===== config.mk =====
export PLATFORM = ihp-sg13g2
export DESIGN_NAME = ram_port_arbiter_flat
export DESIGN_NICKNAME = d
export VERILOG_FILES = /design/src/rtl/ram_pkg.sv /design/src/rtl/ram_port_arbiter_if.sv /design/src/rtl/rr_arbiter.sv /design/src/rtl/ram_port_arbiter.sv /design/src/flat_wrapper.sv
export SDC_FILE = /design/constraint.sdc
export NUM_CORES = 1
export LEC_CHECK = 0
export ABC_CLOCK_PERIOD_IN_PS = 1700
export BUFFER_PORTS_ARGS = -buffer_cell sg13g2_buf_2
export CORE_MARGIN = 20
export CORE_UTILIZATION = 45
export CTS_CLUSTER_SIZE = 7
export DETAILED_ROUTE_END_ITERATION = 12
export GPL_TIMING_DRIVEN = 0
export PLACE_DENSITY = 0.9
export RECOVER_POWER = 50
export SLEW_MARGIN = 10
export SYNTH_ARGS = -nofsm -noshare
export SYNTH_HDL_FRONTEND = slang
export SYNTH_HIERARCHICAL = 1
export SYNTH_SLANG_ARGS = --single-unit

===== constraint.sdc =====
create_clock -name clk -period 1.7 [get_ports clk]
set_input_delay 0.34 -clock clk [delete_from_list [all_inputs] [get_ports clk]]
set_output_delay 0.34 -clock clk [all_outputs]
set_load 0.02 [all_outputs]

===== src/rtl/ram_pkg.sv =====
// Shared definitions for the RAM port arbiter: RAM geometry, command
// encodings, the command record and round-robin pointer helpers.
package ram_pkg;

    localparam int RAM_ADDR_W = 10;
    localparam int RAM_DATA_W = 32;

    // Command encodings; CMD_WR also matches the polarity of ram_wr_rdn.
    localparam logic CMD_RD = 1'b0;
    localparam logic CMD_WR = 1'b1;

    typedef struct packed {
        logic                  wr;
        logic [RAM_ADDR_W-1:0] addr;
        logic [RAM_DATA_W-1:0] wdata;
    } ram_cmd_t;

    // Width of a pointer that indexes n requesters (at least one bit).
    function automatic int ptr_width(input int n);
        return (n > 1) ? $clog2(n) : 1;
    endfunction

    // Next round-robin position after idx, wrapping explicitly at n so a
    // non-power-of-two requester count never walks into unused codes.
    function automatic int rr_next(input int idx, input int n);
        if (idx + 1 >= n) begin
            return 0;
        end
        return idx + 1;
    endfunction

endpackage


===== src/rtl/ram_port_arbiter_if.sv =====
// Requester-side bus of the RAM port arbiter.
//
// Handshake: a command on slice i transfers in the cycle where
// req_valid[i] and req_ready[i] are both high at the rising clock edge.
// The requester keeps req_valid[i], req_wr[i] and its address/data slices
// stable until that transfer, but may withdraw req_valid[i] before it is
// granted. req_ready is one-hot or zero. Read responses are a one-cycle
// rsp_valid[i] pulse with rsp_rdata; they cannot be stalled.
interface ram_port_arbiter_if #(
    parameter int NUM_REQ = 2,
    parameter int ADDR_W  = 10,
    parameter int DATA_W  = 32
);
    logic [NUM_REQ-1:0]        req_valid;
    logic [NUM_REQ-1:0]        req_ready;
    logic [NUM_REQ-1:0]        req_wr;
    logic [NUM_REQ*ADDR_W-1:0] req_addr;
    logic [NUM_REQ*DATA_W-1:0] req_wdata;
    logic [NUM_REQ-1:0]        rsp_valid;
    logic [DATA_W-1:0]         rsp_rdata;

    // Requesters drive commands and receive grants/responses.
    modport master (
        output req_valid, req_wr, req_addr, req_wdata,
        input  req_ready, rsp_valid, rsp_rdata
    );

    // The arbiter receives commands and drives grants/responses.
    modport slave (
        input  req_valid, req_wr, req_addr, req_wdata,
        output req_ready, rsp_valid, rsp_rdata
    );

endinterface


===== src/rtl/rr_arbiter.sv =====
// Combinational round-robin arbiter: grants the first asserted request at
// or after ptr, wrapping around to index 0.
module rr_arbiter
    import ram_pkg::*;
#(
    parameter int N  = 2,
    parameter int PW = ptr_width(N)
) (
    input  logic [N-1:0]  req,
    input  logic [PW-1:0] ptr,
    output logic [N-1:0]  grant,
    output logic [PW-1:0] grant_idx
);

    logic found;

    // Two passes: first the requests at or above ptr, then the wrapped-around
    // ones below it; the first hit wins, which gives rotating priority.
    always_comb begin
        grant     = '0;
        grant_idx = '0;
        found     = 1'b0;
        for (int j = 0; j < N; j++) begin
            if (!found && req[j] && (j >= int'(ptr))) begin
                found     = 1'b1;
                grant[j]  = 1'b1;
                grant_idx = PW'(j);
            end
        end
        for (int j = 0; j < N; j++) begin
            if (!found && req[j]) begin
                found     = 1'b1;
                grant[j]  = 1'b1;
                grant_idx = PW'(j);
            end
        end
    end

endmodule


===== src/rtl/ram_port_arbiter.sv =====
// Shares one single-port synchronous RAM between NUM_REQ requesters.
// Cycle G: round-robin grant (combinational). Cycle G+1: command registered
// onto the RAM pins. Cycle G+2: the RAM's registered read data is returned
// to the tagged requester as a one-cycle rsp_valid pulse.
module ram_port_arbiter
    import ram_pkg::*;
#(
    parameter int NUM_REQ = 2,
    parameter int ADDR_W  = RAM_ADDR_W,
    parameter int DATA_W  = RAM_DATA_W,
    parameter int PTR_W   = ptr_width(NUM_REQ)
) (
    input  logic               clk,
    input  logic               rst,
    ram_port_arbiter_if.slave  bus,
    output logic               ram_rstn,
    output logic               ram_en,
    output logic               ram_wr_rdn,
    output logic [ADDR_W-1:0]  ram_addr,
    output logic [DATA_W-1:0]  ram_data_wr,
    input  logic [DATA_W-1:0]  ram_data_rd,
    output logic [PTR_W-1:0]   dbg_rr_ptr_o
);

    // Arbitration
    logic [NUM_REQ-1:0] req_live;
    logic [NUM_REQ-1:0] grant;
    logic [PTR_W-1:0]   grant_idx;
    logic               accept;

    // Payload of the granted requester
    logic               sel_wr;
    logic [ADDR_W-1:0]  sel_addr;
    logic [DATA_W-1:0]  sel_wdata;

    // Round-robin pointer
    logic [PTR_W-1:0]   ptr_q, ptr_d;

    // Issue stage: drives the RAM pins directly
    logic               ram_en_q, ram_en_d;
    logic               ram_wr_rdn_q, ram_wr_rdn_d;
    logic [ADDR_W-1:0]  ram_addr_q, ram_addr_d;
    logic [DATA_W-1:0]  ram_data_wr_q, ram_data_wr_d;
    logic               issue_rd_q, issue_rd_d;
    logic [PTR_W-1:0]   issue_tag_q, issue_tag_d;

    // Response stage: RAM read data is valid while rsp_rd_q is set
    logic               rsp_rd_q, rsp_rd_d;
    logic [PTR_W-1:0]   rsp_tag_q, rsp_tag_d;

    // Requests are masked during reset so no grant can appear while rst is high.
    assign req_live = bus.req_valid & {NUM_REQ{~rst}};

    rr_arbiter #(
        .N  (NUM_REQ),
        .PW (PTR_W)
    ) u_rr_arbiter (
        .req       (req_live),
        .ptr       (ptr_q),
        .grant     (grant),
        .grant_idx (grant_idx)
    );

    assign accept        = |grant;
    assign bus.req_ready = grant;

    // Pick the command fields of the granted requester out of the flat buses.
    always_comb begin
        sel_wr    = 1'b0;
        sel_addr  = '0;
        sel_wdata = '0;
        for (int i = 0; i < NUM_REQ; i++) begin
            if (grant[i]) begin
                sel_wr    = bus.req_wr[i];
                sel_addr  = bus.req_addr[i*ADDR_W +: ADDR_W];
                sel_wdata = bus.req_wdata[i*DATA_W +: DATA_W];
            end
        end
    end

    // Next state of the pointer and both pipeline stages; the address/data
    // pins hold their last value when no command is issued.
    always_comb begin
        ptr_d         = ptr_q;
        ram_en_d      = accept;
        ram_wr_rdn_d  = ram_wr_rdn_q;
        ram_addr_d    = ram_addr_q;
        ram_data_wr_d = ram_data_wr_q;
        issue_rd_d    = 1'b0;
        issue_tag_d   = issue_tag_q;
        rsp_rd_d      = issue_rd_q;
        rsp_tag_d     = issue_tag_q;
        if (accept) begin
            ptr_d         = PTR_W'(rr_next(int'(grant_idx), NUM_REQ));
            ram_wr_rdn_d  = (sel_wr == CMD_WR);
            ram_addr_d    = sel_addr;
            ram_data_wr_d = sel_wdata;
            issue_rd_d    = (sel_wr == CMD_RD);
            issue_tag_d   = grant_idx;
        end
    end

    // State registers; reset drops every in-flight command.
    always_ff @(posedge clk) begin
        if (rst) begin
            ptr_q         <= '0;
            ram_en_q      <= 1'b0;
            ram_wr_rdn_q  <= 1'b0;
            ram_addr_q    <= '0;
            ram_data_wr_q <= '0;
            issue_rd_q    <= 1'b0;
            issue_tag_q   <= '0;
            rsp_rd_q      <= 1'b0;
            rsp_tag_q     <= '0;
        end else begin
            ptr_q         <= ptr_d;
            ram_en_q      <= ram_en_d;
            ram_wr_rdn_q  <= ram_wr_rdn_d;
            ram_addr_q    <= ram_addr_d;
            ram_data_wr_q <= ram_data_wr_d;
            issue_rd_q    <= issue_rd_d;
            issue_tag_q   <= issue_tag_d;
            rsp_rd_q      <= rsp_rd_d;
            rsp_tag_q     <= rsp_tag_d;
        end
    end

    // Decode the response tag into a one-hot pulse for the owning requester.
    always_comb begin
        bus.rsp_valid = '0;
        for (int i = 0; i < NUM_REQ; i++) begin
            bus.rsp_valid[i] = rsp_rd_q && (rsp_tag_q == PTR_W'(i));
        end
    end

    assign bus.rsp_rdata = rsp_rd_q ? ram_data_rd : '0;

    assign ram_rstn     = ~rst;
    assign ram_en       = ram_en_q;
    assign ram_wr_rdn   = ram_wr_rdn_q;
    assign ram_addr     = ram_addr_q;
    assign ram_data_wr  = ram_data_wr_q;
    assign dbg_rr_ptr_o = ptr_q;

endmodule


===== src/flat_wrapper.sv =====
// flat-port wrapper written by rule: the top's interface ports become plain ports
module ram_port_arbiter_flat import ram_pkg::*;
#(
    parameter int NUM_REQ = 2,
    parameter int ADDR_W  = RAM_ADDR_W,
    parameter int DATA_W  = RAM_DATA_W,
    parameter int PTR_W   = ptr_width(NUM_REQ)
)
  (clk, rst, ram_rstn, ram_en, ram_wr_rdn, ram_addr, ram_data_wr, ram_data_rd, dbg_rr_ptr_o, bus_req_valid, bus_req_wr, bus_req_addr, bus_req_wdata, bus_req_ready, bus_rsp_valid, bus_rsp_rdata);
  ram_port_arbiter_if #(.NUM_REQ(NUM_REQ), .ADDR_W(ADDR_W), .DATA_W(DATA_W)) bus_i ();
  input  logic clk;
  input  logic rst;
  output logic ram_rstn;
  output logic ram_en;
  output logic ram_wr_rdn;
  output logic [ADDR_W-1:0] ram_addr;
  output logic [DATA_W-1:0] ram_data_wr;
  input  logic [DATA_W-1:0] ram_data_rd;
  output logic [PTR_W-1:0] dbg_rr_ptr_o;
  input wire logic [$bits(bus_i.req_valid)-1:0] bus_req_valid;
  input wire logic [$bits(bus_i.req_wr)-1:0] bus_req_wr;
  input wire logic [$bits(bus_i.req_addr)-1:0] bus_req_addr;
  input wire logic [$bits(bus_i.req_wdata)-1:0] bus_req_wdata;
  output wire logic [$bits(bus_i.req_ready)-1:0] bus_req_ready;
  output wire logic [$bits(bus_i.rsp_valid)-1:0] bus_rsp_valid;
  output wire logic [$bits(bus_i.rsp_rdata)-1:0] bus_rsp_rdata;
  assign bus_i.req_valid = bus_req_valid;
  assign bus_i.req_wr = bus_req_wr;
  assign bus_i.req_addr = bus_req_addr;
  assign bus_i.req_wdata = bus_req_wdata;
  assign bus_req_ready = bus_i.req_ready;
  assign bus_rsp_valid = bus_i.rsp_valid;
  assign bus_rsp_rdata = bus_i.rsp_rdata;
  ram_port_arbiter #(.NUM_REQ(NUM_REQ), .ADDR_W(ADDR_W), .DATA_W(DATA_W), .PTR_W(PTR_W)) u_core (.clk(clk), .rst(rst), .bus(bus_i), .ram_rstn(ram_rstn), .ram_en(ram_en), .ram_wr_rdn(ram_wr_rdn), .ram_addr(ram_addr), .ram_data_wr(ram_data_wr), .ram_data_rd(ram_data_rd), .dbg_rr_ptr_o(dbg_rr_ptr_o));
endmodule

==> results of run 1 <==
==> final cells by class <==
| class | count | area [sq um] |
|---|---|---|
| inverter | 2 | 10.89 |
| timing repair buffer | 224 | 1927 |
| clock buffer | 9 | 130.6 |
| buffer | 25 | 435.5 |
| fill | 602 | 3280 |
| multi-input combinational | 223 | 2346 |
| tie | 49 | 355.6 |
| clock inverter | 7 | 38.10 |
| sequential | 49 | 2400 |
==> registers in the layout (all words and copies together) (netlist names) <==
| name | flops |
|---|---|
| u_core/ram_wr_rdn | 1 |
| u_core/issue_tag_q | 1 |
| u_core/ram_addr | 10 |
| u_core/ram_en | 1 |
| u_core/rsp_rd_q | 1 |
| u_core/issue_rd_q | 1 |
| u_core/dbg_rr_ptr_o | 1 |
| u_core/rsp_tag_q | 1 |
| u_core/ram_data_wr | 32 |
==> how the worst max path moves through the flow <==
stage,cells after the start,endpoint,slack [ns]
after floorplan,10,u_core/ram_addr[0]$_SDFFE_PP0P_,0.10
after global placement,10,u_core/ram_data_wr[15]$_SDFFE_PP0P_,0.06
after detailed placement,13,u_core/ram_data_wr[15]$_SDFFE_PP0P_,-0.79
after CTS,14,u_core/ram_data_wr[25]$_SDFFE_PP0P_,0.04
after global routing,13,u_core/ram_addr[2]$_SDFFE_PP0P_,0.03
final,12,u_core/ram_data_wr[22]$_SDFFE_PP0P_,0.13
==> cell families (layout without fill, tap and decap cells) <==
kind of cell           count (synthesis)  after routing
AO/OA/AOI/OAI                         46             46
buffers and inverters                 28            267
flip-flops                            49             49
multiplexers                          43             43
other                                  1             49
AND/OR/NAND/NOR                      134            134
==> cell usage in the layout, fill, tap and decap left out, drive strengths merged <==
cell    instances
buf           258
dfrbpq         49
tiehi          49
nor2           47
nand2b         44
o21ai          43
mux2           43
and2           34
inv             9
nor2b           6
a21oi           3
and3            1
nor3            1
nand2           1
==> per-layer routing <==
metal	wire length (um)	vias up	GRT usage, %
Metal1	-	1541	-
Metal2	7644	1211	21.70
Metal5	0	-	0
Metal4	172	0	0
Metal3	7351	36	15.42
==> critical path, stage by stage <==
cell and delay [ns]:
buf_1 0.13, buf_2 0.16, nor2b_1 0.10, inv_1 0.06
a21oi_2 0.12, buf_16 0.11, buf_8 0.10, buf_16 0.08
buf_2 0.14, mux2_1 0.19, o21ai_1 0.09, nor2_1 0.05
==> synth_stat cells <==
cell | instances | share of area [%]
buf_16 | 5 | 4.4
nor2_1 | 47 | 6.6
dfrbpq_1 | 49 | 46
and3_1 | 1 | 0.24
nor3_1 | 1 | 0.17
and2_1 | 34 | 5.9
nand2b_1 | 44 | 7.7
buf_8 | 2 | 0.91
nor2b_1 | 6 | 1.0
buf_2 | 2 | 0.35
buf_4 | 4 | 1.1
nand2_1 | 1 | 0.14
tiehi | 1 | 0.14
o21ai_1 | 43 | 7.5
mux2_2 | 6 | 2.3
a21oi_1 | 3 | 0.52
mux2_1 | 37 | 13
inv_1 | 2 | 0.21
buf_1 | 13 | 1.8
==> per-stage QoR <==
step / hold WS, ns / total power, W
finish: 0.2628 / 0.002674
global route: 0.2744 / 0.002772
CTS: 0.2662 / 0.002706
detailed placement: 0.2519 / 0.002248
global placement: 0.2501 / 0.002218
floorplan: 0.2464 / 0.002017
==> power breakdown <==
part	switching [W]	internal (W)
logic	0.000249	0.000277
clock network	0.000250	0.000208
registers	0.0000288	0.00166
==> what timing repair did <==
action	4_1_cts	5_1_grt
resized for setup	11	3
setup endpoints to repair	45	26
pin swaps	0	0
==> summary.md, run 1 <==
| Metric | Value |
|---|---|
| Synth warn | 5 |
| Area Overhead vs Synth | 46.90% |
| First-pass GRT wire length | 21.74 mm |
| Clk sinks | 49 |
| RSZ-0062 raised after global routing | false |
| R2R setup slack | 0.39 ns |
| Root buffer cell | buf_4 |
| IO Pins | 204 |
| Mapped Cells | 301 |
| Setup crit start | rst |
| Netlist area before placement | 5204 sq um |
| Post-route ant nets | 0 |
| Kind of start point of the critical path | input port |
| Placed inst area | 7537 sq um |
| Complex-gate fraction of the synthesized area | 8.020% |
| Crit path capture type | flip-flop |
| Main combinational cell family by area after synthesis | simple AND/OR/NAND/NOR gates |
| Hold Path Stages | 1 |
| # DRC | 0 |
| Max-cap viol count | 0 |
| Final setup viols | 0 |
| Final instance area | 7644 sq um |
| Worst-Margin Slew | 0.1869 ns |
| Worst hold endpoint | u_core/rsp_rd_q$_SDFF_PP0_ |
| CTS tree | built |
| Worst r2r src | u_core/dbg_rr_ptr_o$_SDFFE_PP0P_ |
| Initial core utilization | 47.63% |
| XOR/XNOR Fraction of Synth Area | 0% |
| P per Cell Area | 349.8 nW/um^2 |
| First-pass DRT Iterations | 4 |
| Cell depth of the worst flop-to-flop path | 10 |
| Initial antenna violation count | 0 |
| Status | finished, final reports clean |
| Skew-Pair Late Insertion Delay | 0.22 ns |
| Register area share after synthesis | 46.13% |
| Tap cells | 0 |
| Max Root-Sink Buffers | 2 |
| CP max FO | 8 |
| Avg Cell Area, Syn | 17.29 sq um |
| Place WS | -0.7924 ns |
| WS Path Type | in2reg |
| Reg2reg end | u_core/ram_data_wr[1]$_SDFFE_PP0P_ |
| Antenna diodes | 0 |
| CTS Buf Count | 9 |
| Final nets | 705 |
| Fmax | 636.4 MHz |
| RD Place Congestion | 0.6401 |
| Die area | 21,770 sq um |
| Non-Filler Instances | 588 |
| Final WL | 15.17 mm |
| Fin. Hold Viols | 0 |
| H-tree depth | 3 |
| Min-delay src | u_core/issue_rd_q$_SDFF_PP0_ |
| Largest net degree at the start of global routing | 11 |
| Vias in the first global route | 2,975 |
| Final clock skew | 0.003684 ns |
| Wire length per cell | 25.80 um |
| Die W | 147.5 um |
| Fin crit period | 1.571 ns |
| Peak supply drop | 3.960 mV |
| Layout cell share with drive strength beyond 1 | 30.61% |
| Simple-Gate Fraction of Synth Area | 21.76% |
| Rel. slew slack | 92.55% |
| Post-CTS Repair Setup Buffers | 0 |
| Max-fanout violation count | 0 |
| Vias post-DR | 2,788 |
| Setup TNS | 0 ns |
| Total core area | 10,920 sq um |
| Tcrit/Tclk final | 92.44% |
| Library cells used by synthesis | 19 |
| GRT Util Overall | 9.100% |
| Standby leakage power | 245.5 nW |
| Hold Path Class | reg2reg |
| GR Overflow Total | 0 |
| Setup slack after layout | 0.1286 ns |
| Fin. max-slew vios | 0 |
| Post-synthesis mux area share | 15.20% |
| Vias/cell | 4.741 |
| Placed Cells | 572 |
| Worst EP required | 1.81 ns |
| Final core utilization | 69.97% |
| Initial DRC count | 97 |
| Rows | 27 |
| Critical path arrival | 1.68 ns |
| Die Ht | 147.5 um |
| Seq cells post-synth | 49 |
| CTS Hold Buffers Added | 0 |
| Clock Pin Slew Worst Setup and Hold Paths | 0.05 ns |
| Final HPWL DP | 13.27 mm |
| IO buf count | 202 |
Power figures use the tool's default switching activity.
==> inputs of run 2 (changes only) <==
ABC_AREA = 1   (was unset)
ABC_CLOCK_PERIOD_IN_PS = 1400   (was 1700)
CORE_UTILIZATION = 42   (was 45)
PLACE_DENSITY = 0.86   (was 0.9)
clock period = 1.4 ns   (was 1.7 ns; I/O delays follow)
==> run 2 against run 1 <==
Against the previous run:
- power increased by 22%
- critical path depth up 2
- final cell count increased by 22%
- hold slack lost 0.050 ns
- count of clock-buffer cells in the layout is the same
- design area up 7.8%
- critical endpoint is now u_core/ram_data_wr[0]$_SDFFE_PP0P_
- largest power group unchanged
- routed wire length grew 9.6%
==> summary.md, run 2 <==
| Metric | Value |
|---|---|
| Die Ht | 156.6 um (was 147.5 um) |
| Clock Pin Slew Worst Setup and Hold Paths | 0.05 ns (about the same) |
| Sequence of cells on the critical path | buf_2 -> nor2b_2 -> inv_2 -> a21oi_2 -> buf_1 -> buf_4 -> nor2_2 -> buf_8 -> buf_8 -> buf_8 -> buf_4 -> nand2_1 -> nor2b_1 -> nor2b_2 (was buf_1 -> buf_2 -> nor2b_1 -> inv_1 -> a21oi_2 -> buf_16 -> buf_8 -> buf_16 -> buf_2 -> mux2_1 -> o21ai_1 -> nor2_1) |
| Synth warn | 5 (unchanged) |
| Kind of start point of the critical path | input port (unchanged) |
| Critical path arrival | 1.45 ns (was 1.68 ns) |
| Setup TNS | 0 ns (unchanged) |
| Worst-Margin Slew | 0.1779 ns (was 0.1869 ns) |
| GRT Util Overall | 8.873% (was 9.100%) |
| Placed inst area | 8081 sq um (was 7537 sq um) |
| Commonest cells in the netlist | nand2_1, nor2b_1, dfrbpq_1 (was dfrbpq_1, nor2_1, nand2b_1) |
| Initial DRC count | 162 (was 97) |
| Vias/cell | 4.705 (was 4.741) |
| Yosys top cell by area | dfrbpq_1 (unchanged) |
| RD Place Congestion | 0.5792 (was 0.6401) |
| Peak supply drop | 6.827 mV (was 3.960 mV) |
| Antenna diodes | 0 (unchanged) |
| Max Root-Sink Buffers | 2 (unchanged) |
| IO buf count | 203 (was 202) |
| Layout cell share with drive strength beyond 1 | 31.33% (was 30.61%) |
| First-pass GRT wire length | 24.04 mm (was 21.74 mm) |
| Total core area | 13,170 sq um (was 10,920 sq um) |
| Seq cells post-synth | 49 (unchanged) |
| Final clock skew | 0.005581 ns (was 0.003684 ns) |
| Final instance area | 8237 sq um (was 7644 sq um) |
| Max stage delay on crit path | 0.15 ns (was 0.19 ns) |
| Vias in the first global route | 3,354 (was 2,975) |
| First-pass DRT Iterations | 4 (unchanged) |
| Area Overhead vs Synth | 44.26% (was 46.90%) |
| Status | finished, final reports clean (unchanged) |
| Library cells used by synthesis | 17 (was 19) |
| Netlist area before placement | 5710 sq um (was 5204 sq um) |
| Standby leakage power | 352.9 nW (was 245.5 nW) |
| Synth top area share | 42.04% (was 46.13%) |
| Worst EP required | 1.53 ns (was 1.81 ns) |
| CP max FO | 8 (unchanged) |
| Fin. Hold Viols | 0 (unchanged) |
| Max reg flops | 32 (unchanged) |
| Skew-Pair Late Insertion Delay | 0.23 ns (was 0.22 ns) |
| Final setup viols | 0 (unchanged) |
| CTS Buf Count | 9 (unchanged) |
| Worst hold endpoint | u_core/issue_tag_q$_SDFFE_PP0P_ (was u_core/rsp_rd_q$_SDFF_PP0_) |
| Cell depth of the worst flop-to-flop path | 12 (was 10) |
| Worst r2r src | u_core/dbg_rr_ptr_o$_SDFFE_PP0P_ (unchanged) |
| Rows | 30 (was 27) |
| IO Pins | 204 (unchanged) |
| Hold Path Stages | 2 (was 1) |
| GR Overflow Total | 0 (unchanged) |
| Final core utilization | 62.53% (was 69.97%) |
| Fin. max-slew vios | 0 (unchanged) |
| Reg2reg end | u_core/ram_data_wr[0]$_SDFFE_PP0P_ (was u_core/ram_data_wr[1]$_SDFFE_PP0P_) |
| XOR/XNOR Fraction of Synth Area | 0% (unchanged) |
| CTS tree | built (unchanged) |
| Clk sinks | 49 (unchanged) |
| Non-Filler Instances | 715 (was 588) |
| Fin crit period | 1.320 ns |
| R2R setup slack | 0.11 ns (was 0.39 ns) |
| Max-cap viol count | 0 (unchanged) |
| Max-fanout violation count | 0 (unchanged) |
| Final HPWL DP | 14.27 mm (was 13.27 mm) |
| Die W | 156.6 um (was 147.5 um) |
| Fmax | 757.3 MHz |
| H-tree depth | 3 (unchanged) |
| Largest net degree at the start of global routing | 11 (unchanged) |
| Placed Cells | 699 (was 572) |
| Final WL | 16.62 mm (was 15.17 mm) |
| Root buffer cell | buf_4 (unchanged) |
| Most common cell in the netlist | nand2_1 (was dfrbpq_1) |
| Die area | 24,520 sq um (was 21,770 sq um) |
| Crit path max-delay cell type | buf_4 (was mux2_1) |
| Avg Cell Area, Syn | 13.50 sq um (was 17.29 sq um) |
| Min-delay src | rst (was u_core/issue_rd_q$_SDFF_PP0_) |
| Complex-gate fraction of the synthesized area | 0.8262% (was 8.020%) |
| Crit-path most repeated cell | buf_8 |
| CTS Hold Buffers Added | 0 (unchanged) |
| Tap cells | 0 (unchanged) |
| Mapped Cells | 423 (was 301) |
| Wire length per cell | 23.24 um (was 25.80 um) |
| Post-route ant nets | 0 (unchanged) |
| Hold Path Class | in2reg (was reg2reg) |
| Final nets | 832 (was 705) |
| Commonest non-fill, non-tap cell in the layout | buf_2 (unchanged) |
| Main combinational cell family by area after synthesis | simple AND/OR/NAND/NOR gates (unchanged) |
| Total power | 0.003260 W (was 0.002674 W) |
| Rel. slew slack | 92.91% (was 92.55%) |
| Register area share after synthesis | 42.04% (was 46.13%) |
| # DRC | 0 (unchanged) |
| Commonest non-fill, non-tap cells in the layout | buf_2, nand2_1, buf_1, nor2b_1, tiehi (was buf_2, buf_1, dfrbpq_1, tiehi, nor2_1) |
| Tcrit/Tclk final | 94.32% |
| Vias post-DR | 3,364 (was 2,788) |
| Synth area leaders | dfrbpq_1, nand2_1, nor2b_1 (was dfrbpq_1, mux2_1, nand2b_1) |
| P per Cell Area | 395.7 nW/um^2 (was 349.8 nW/um^2) |
| Crit path capture type | flip-flop (unchanged) |
| WS Path Type | in2reg (unchanged) |
| Primary FF master, synth | dfrbpq_1 (unchanged) |
| Simple-Gate Fraction of Synth Area | 45.25% (was 21.76%) |
| Post-synthesis mux area share | 0% (was 15.20%) |
| Initial core utilization | 43.35% (was 47.63%) |
| RSZ-0062 raised after global routing | false (unchanged) |
| Initial antenna violation count | 0 (unchanged) |
## run 2: cell count changes in the layout (fill, tap and decap cells not counted), moves of 42 or more
cell and change:
nor2b_1 +75, nand3_1 +43, nand2_1 +134, nand2b_1 -44
o21ai_1 -42, nor2_1 -47
## run 2: cell families after synthesis
group	count (synthesis)
AOI/OAI and AO/OA	4
buffers and inverters	67
DFF	49
other	1
and+or+nand+nor	302
## run 2: worst max-delay path, delay by kind of cell
| family | cells | cell delay [ns] |
|---|---|---|
| buffers and inverters | 8 | 0.71 |
| and+or+nand+nor | 5 | 0.37 |
| AOI/OAI and AO/OA | 1 | 0.08 |
## run 2: final cells by class
| cell class | instances | area (sq um) |
|---|---|---|
| plain buffers | 26 | 417.3 |
| clock buffers | 9 | 130.6 |
| clock inverters | 7 | 38.10 |
| fillers | 757 | 4935 |
| inverters | 39 | 226.8 |
| multi-input cells | 306 | 2642 |
| flip-flops and latches | 49 | 2402 |
| tie cells | 49 | 355.6 |
| repair buffers | 230 | 2025 |
## run 2: power by group
part,internal [W],switching (W)
logic,0.000326,0.000331
registers,0.00200,0.0000334
clock network,0.000252,0.000320
## run 2: routing by layer
| metal | global-route usage [%] | vias to the layer above | wire, um | share of wire, % |
|---|---|---|---|---|
| Metal4 | 0 | 0 | 349 | 2.1 |
| Metal1 | - | 1834 | - | - |
| Metal5 | 0 | - | 0 | 0 |
| Metal2 | 23.25 | 1445 | 8967 | 54 |
| Metal3 | 13.41 | 85 | 7300 | 44 |
## run 2: repair_timing
action / 4_1_cts / 5_1_grt
endpoints found under the setup margin: 47 / 52
gates resized for setup: 16 / 9
setup buffers: 0 / 1
## run 2: per-stage QoR
step                      setup slack, ns  hold slack (ns)
final                             0.07952           0.2132
after global routing              0.01967           0.1983
after CTS                        0.004909           0.2350
after detailed placement          -0.9005           0.2578
after global placement            0.05283           0.2480
after floorplan                    0.1317           0.2432
## run 2: worst max path at each step
| stage | start | to | slack [ns] | depth (start not counted) |
|---|---|---|---|---|
| finish | bus_req_valid[1] | u_core/ram_data_wr[0]$_SDFFE_PP0P_ | 0.08 | 14 |
| global route | bus_req_valid[1] | u_core/ram_data_wr[2]$_SDFFE_PP0P_ | 0.02 | 14 |
| CTS | rst | u_core/ram_wr_rdn$_SDFFE_PP0P_ | 0.005 | 15 |
| detailed placement | rst | u_core/ram_addr[3]$_SDFFE_PP0P_ | -0.90 | 14 |
| global placement | rst | u_core/ram_addr[7]$_SDFFE_PP0P_ | 0.05 | 12 |
| floorplan | bus_req_valid[1] | u_core/ram_addr[4]$_SDFFE_PP0P_ | 0.13 | 11 |
==> inputs of run 3 (changes only) <==
PLACE_DENSITY = 0.89   (was 0.86)
==> run 3 against run 2 <==
Against the previous run:
- worst setup slack worse by 0.011 ns
- die area unchanged
- sequential share of layout area is essentially flat
- flip-flop and latch count stayed put
- first-iteration DRC count grew 3.1%
- final cell count up 0.56%
- design area is essentially flat
- via count is 0.74% lower
- critical path depth unchanged
- power barely moved
- clock skew about the same
- global-route usage is 0.086 points higher
- largest cell class unchanged
- largest power group unchanged
- highest routed layer unchanged
==> summary.md, run 3 (synthesis results as in run 2) <==
| Metric | Value |
|---|---|
| Largest net degree at the start of global routing | 11 (unchanged) |
| Die W | 156.6 um (unchanged) |
| IO buf count | 203 (unchanged) |
| Post-route ant nets | 0 (unchanged) |
| Fin crit period | 1.331 ns (was 1.320 ns) |
| Crit path capture type | flip-flop (unchanged) |
| Initial DRC count | 167 (was 162) |
| First-pass DRT Iterations | 4 (unchanged) |
| Max-cap viol count | 0 (unchanged) |
| CTS tree | built (unchanged) |
| Critical path arrival | 1.45 ns (about the same) |
| Worst-Margin Slew | 0.1742 ns (was 0.1779 ns) |
| Final HPWL DP | 14.41 mm (was 14.27 mm) |
| Peak supply drop | 9.374 mV (was 6.827 mV) |
| Antenna diodes | 0 (unchanged) |
| Rel. slew slack | 93.05% (was 92.91%) |
| Vias/cell | 4.644 (was 4.705) |
| Initial core utilization | 43.35% (unchanged) |
| Tcrit/Tclk final | 95.07% (was 94.32%) |
| Clock Pin Slew Worst Setup and Hold Paths | 0.05 ns (about the same) |
| Crit-path most repeated cell | buf_8 (unchanged) |
| Multi-input combinational cell area | 2638 sq um (was 2642 sq um) |
| Setup TNS | 0 ns (unchanged) |
| DRT Metal2 WL | 8.811 mm (was 8.967 mm) |
| R2R setup slack | 0.11 ns (about the same) |
| Worst path top cell family by delay | buffers and inverters (unchanged) |
| Final WL | 16.65 mm (was 16.62 mm) |
| Initial antenna violation count | 0 (unchanged) |
| Max Root-Sink Buffers | 2 (unchanged) |
| Rows | 30 (unchanged) |
| Die Ht | 156.6 um (unchanged) |
| Wire length per cell | 23.16 um (was 23.24 um) |
| Total core area | 13,170 sq um (unchanged) |
| Clk sinks | 49 (unchanged) |
| CTS Buf Count | 9 (unchanged) |
| Vias in the first global route | 3,376 (was 3,354) |
| Final core utilization | 62.58% (was 62.53%) |
| GRT Util Overall | 8.960% (was 8.873%) |
| CP max FO | 8 (unchanged) |
| P per Cell Area | 395.2 nW/um^2 (was 395.7 nW/um^2) |
| Die area | 24,520 sq um (unchanged) |
| Max reg flops | 32 (unchanged) |
| Final clock skew | 0.005526 ns (was 0.005581 ns) |
| Commonest non-fill, non-tap cell in the layout | buf_2 (unchanged) |
| First-pass GRT wire length | 24.32 mm (was 24.04 mm) |
| Max stage delay on crit path | 0.13 ns (was 0.15 ns) |
| Buf/Inv on CP | 8 (unchanged) |
| Non-Filler Instances | 719 (was 715) |
| Sequence of cells on the critical path | buf_2 -> nor2b_2 -> inv_2 -> a21oi_2 -> buf_8 -> buf_4 -> nor2_2 -> buf_8 -> buf_8 -> buf_8 -> buf_2 -> nand2_1 -> nor2b_1 -> nor2b_2 (was buf_2 -> nor2b_2 -> inv_2 -> a21oi_2 -> buf_1 -> buf_4 -> nor2_2 -> buf_8 -> buf_8 -> buf_8 -> buf_4 -> nand2_1 -> nor2b_1 -> nor2b_2) |
| Root buffer cell | buf_4 (unchanged) |
| Worst EP required | 1.52 ns (was 1.53 ns) |
| Placed Cells | 699 (unchanged) |
| GR Overflow Total | 0 (unchanged) |
| Area Overhead vs Synth | 44.36% (was 44.26%) |
| IO Pins | 204 (unchanged) |
| Hold Path Class | in2reg (unchanged) |
| Register area | 2402 sq um (unchanged) |
| Tap cells | 0 (unchanged) |
| DR WL Metal4 | 558 um (was 349 um) |
| Kind of start point of the critical path | input port (unchanged) |
| CTS Hold Buffers Added | 0 (unchanged) |
| Skew-Pair Late Insertion Delay | 0.23 ns (about the same) |
| Standby leakage power | 347.1 nW (was 352.9 nW) |
| Layout cell share with drive strength beyond 1 | 31.29% (was 31.33%) |
| Metal3 wire length | 7.285 mm (was 7.300 mm) |
| H-tree depth | 3 (unchanged) |
| Crit path max-delay cell type | nor2b_1 (was buf_4) |
| Fin. max-slew vios | 0 (unchanged) |
| Place WS | -0.8427 ns (was -0.9005 ns) |
| Fin. Hold Viols | 0 (unchanged) |
| Max-fanout violation count | 0 (unchanged) |
| Status | finished, final reports clean (unchanged) |
| WS Path Type | in2reg (unchanged) |
| Final nets | 836 (was 832) |
| FILL cells | 777 (was 757) |
| RD Place Congestion | 0.5726 (was 0.5792) |
| Vias post-DR | 3,339 (was 3,364) |
| Fmax | 751.3 MHz (was 757.3 MHz) |
| Final setup viols | 0 (unchanged) |
| Setup slack after layout | 0.06898 ns (was 0.07952 ns) |
| # DRC | 0 (unchanged) |
| Commonest non-fill, non-tap cells in the layout | buf_2, nand2_1, buf_1, nor2b_1, tiehi (unchanged) |
## run 3: path summary, 6_finish.rpt
path	from	to	cells past startpoint
worst max-delay path	rst	u_core/ram_data_wr[0]$_SDFFE_PP0P_	14
worst min-delay path	rst	u_core/rsp_rd_q$_SDFF_PP0_	2
worst max register to register	u_core/dbg_rr_ptr_o$_SDFFE_PP0P_	u_core/ram_data_wr[0]$_SDFFE_PP0P_	12
worst min register to register	u_core/issue_rd_q$_SDFF_PP0_	u_core/rsp_rd_q$_SDFF_PP0_	1
## run 3: layout make-up
type | instances | area share [%]
Multi-Input combinational cell | 306 | 32.01
Clock buffer | 9 | 1.585
Buffer | 27 | 5.349
Tie cell | 49 | 4.314
Sequential cell | 49 | 29.14
Timing Repair Buffer | 233 | 24.39
Inverter | 39 | 2.751
Clock inverter | 7 | 0.4622
## run 3: metrics by stage
stage | instance area (sq um) | total power, W | hold WS [ns]
CTS | 8303 | 0.003296 | 0.2307
global route | 8243 | 0.003390 | 0.2273
finish | 8243 | 0.003258 | 0.2396
detailed placement | 8081 | 0.002713 | 0.2497
global placement | 7900 | 0.002668 | 0.2476
floorplan | 6058 | 0.002421 | 0.2432
## run 3: timing repair
action | in CTS | in global routing
setup buffers | 0 | 4
resized for setup | 16 | 3
endpoints found under the setup margin | 47 | 10
## run 3: worst reg2reg max path, stage by stage, from the launching register on
cell,delay (ns)
dfrbpq_2,0.21
inv_4,0.03
a21oi_2,0.09
buf_8,0.10
buf_4,0.11
nor2_2,0.05
buf_8,0.08
buf_8,0.10
buf_8,0.08
buf_2,0.11
nand2_1,0.05
nor2b_1,0.13
nor2b_2,0.04
## run 3: routing by layer
layer | share of wire (%) | vias up | global-route usage [%]
Metal5 | 0 | - | 0
Metal2 | 53 | 1413 | 23.18
Metal4 | 3.4 | 0 | 0
Metal3 | 44 | 81 | 13.77
Metal1 | - | 1845 | -
## run 3: report_power, final
| part | internal [W] | switching, W |
|---|---|---|
| clock | 0.000252 | 0.000322 |
| sequential | 0.00200 | 0.0000325 |
| combinational | 0.000321 | 0.000332 |
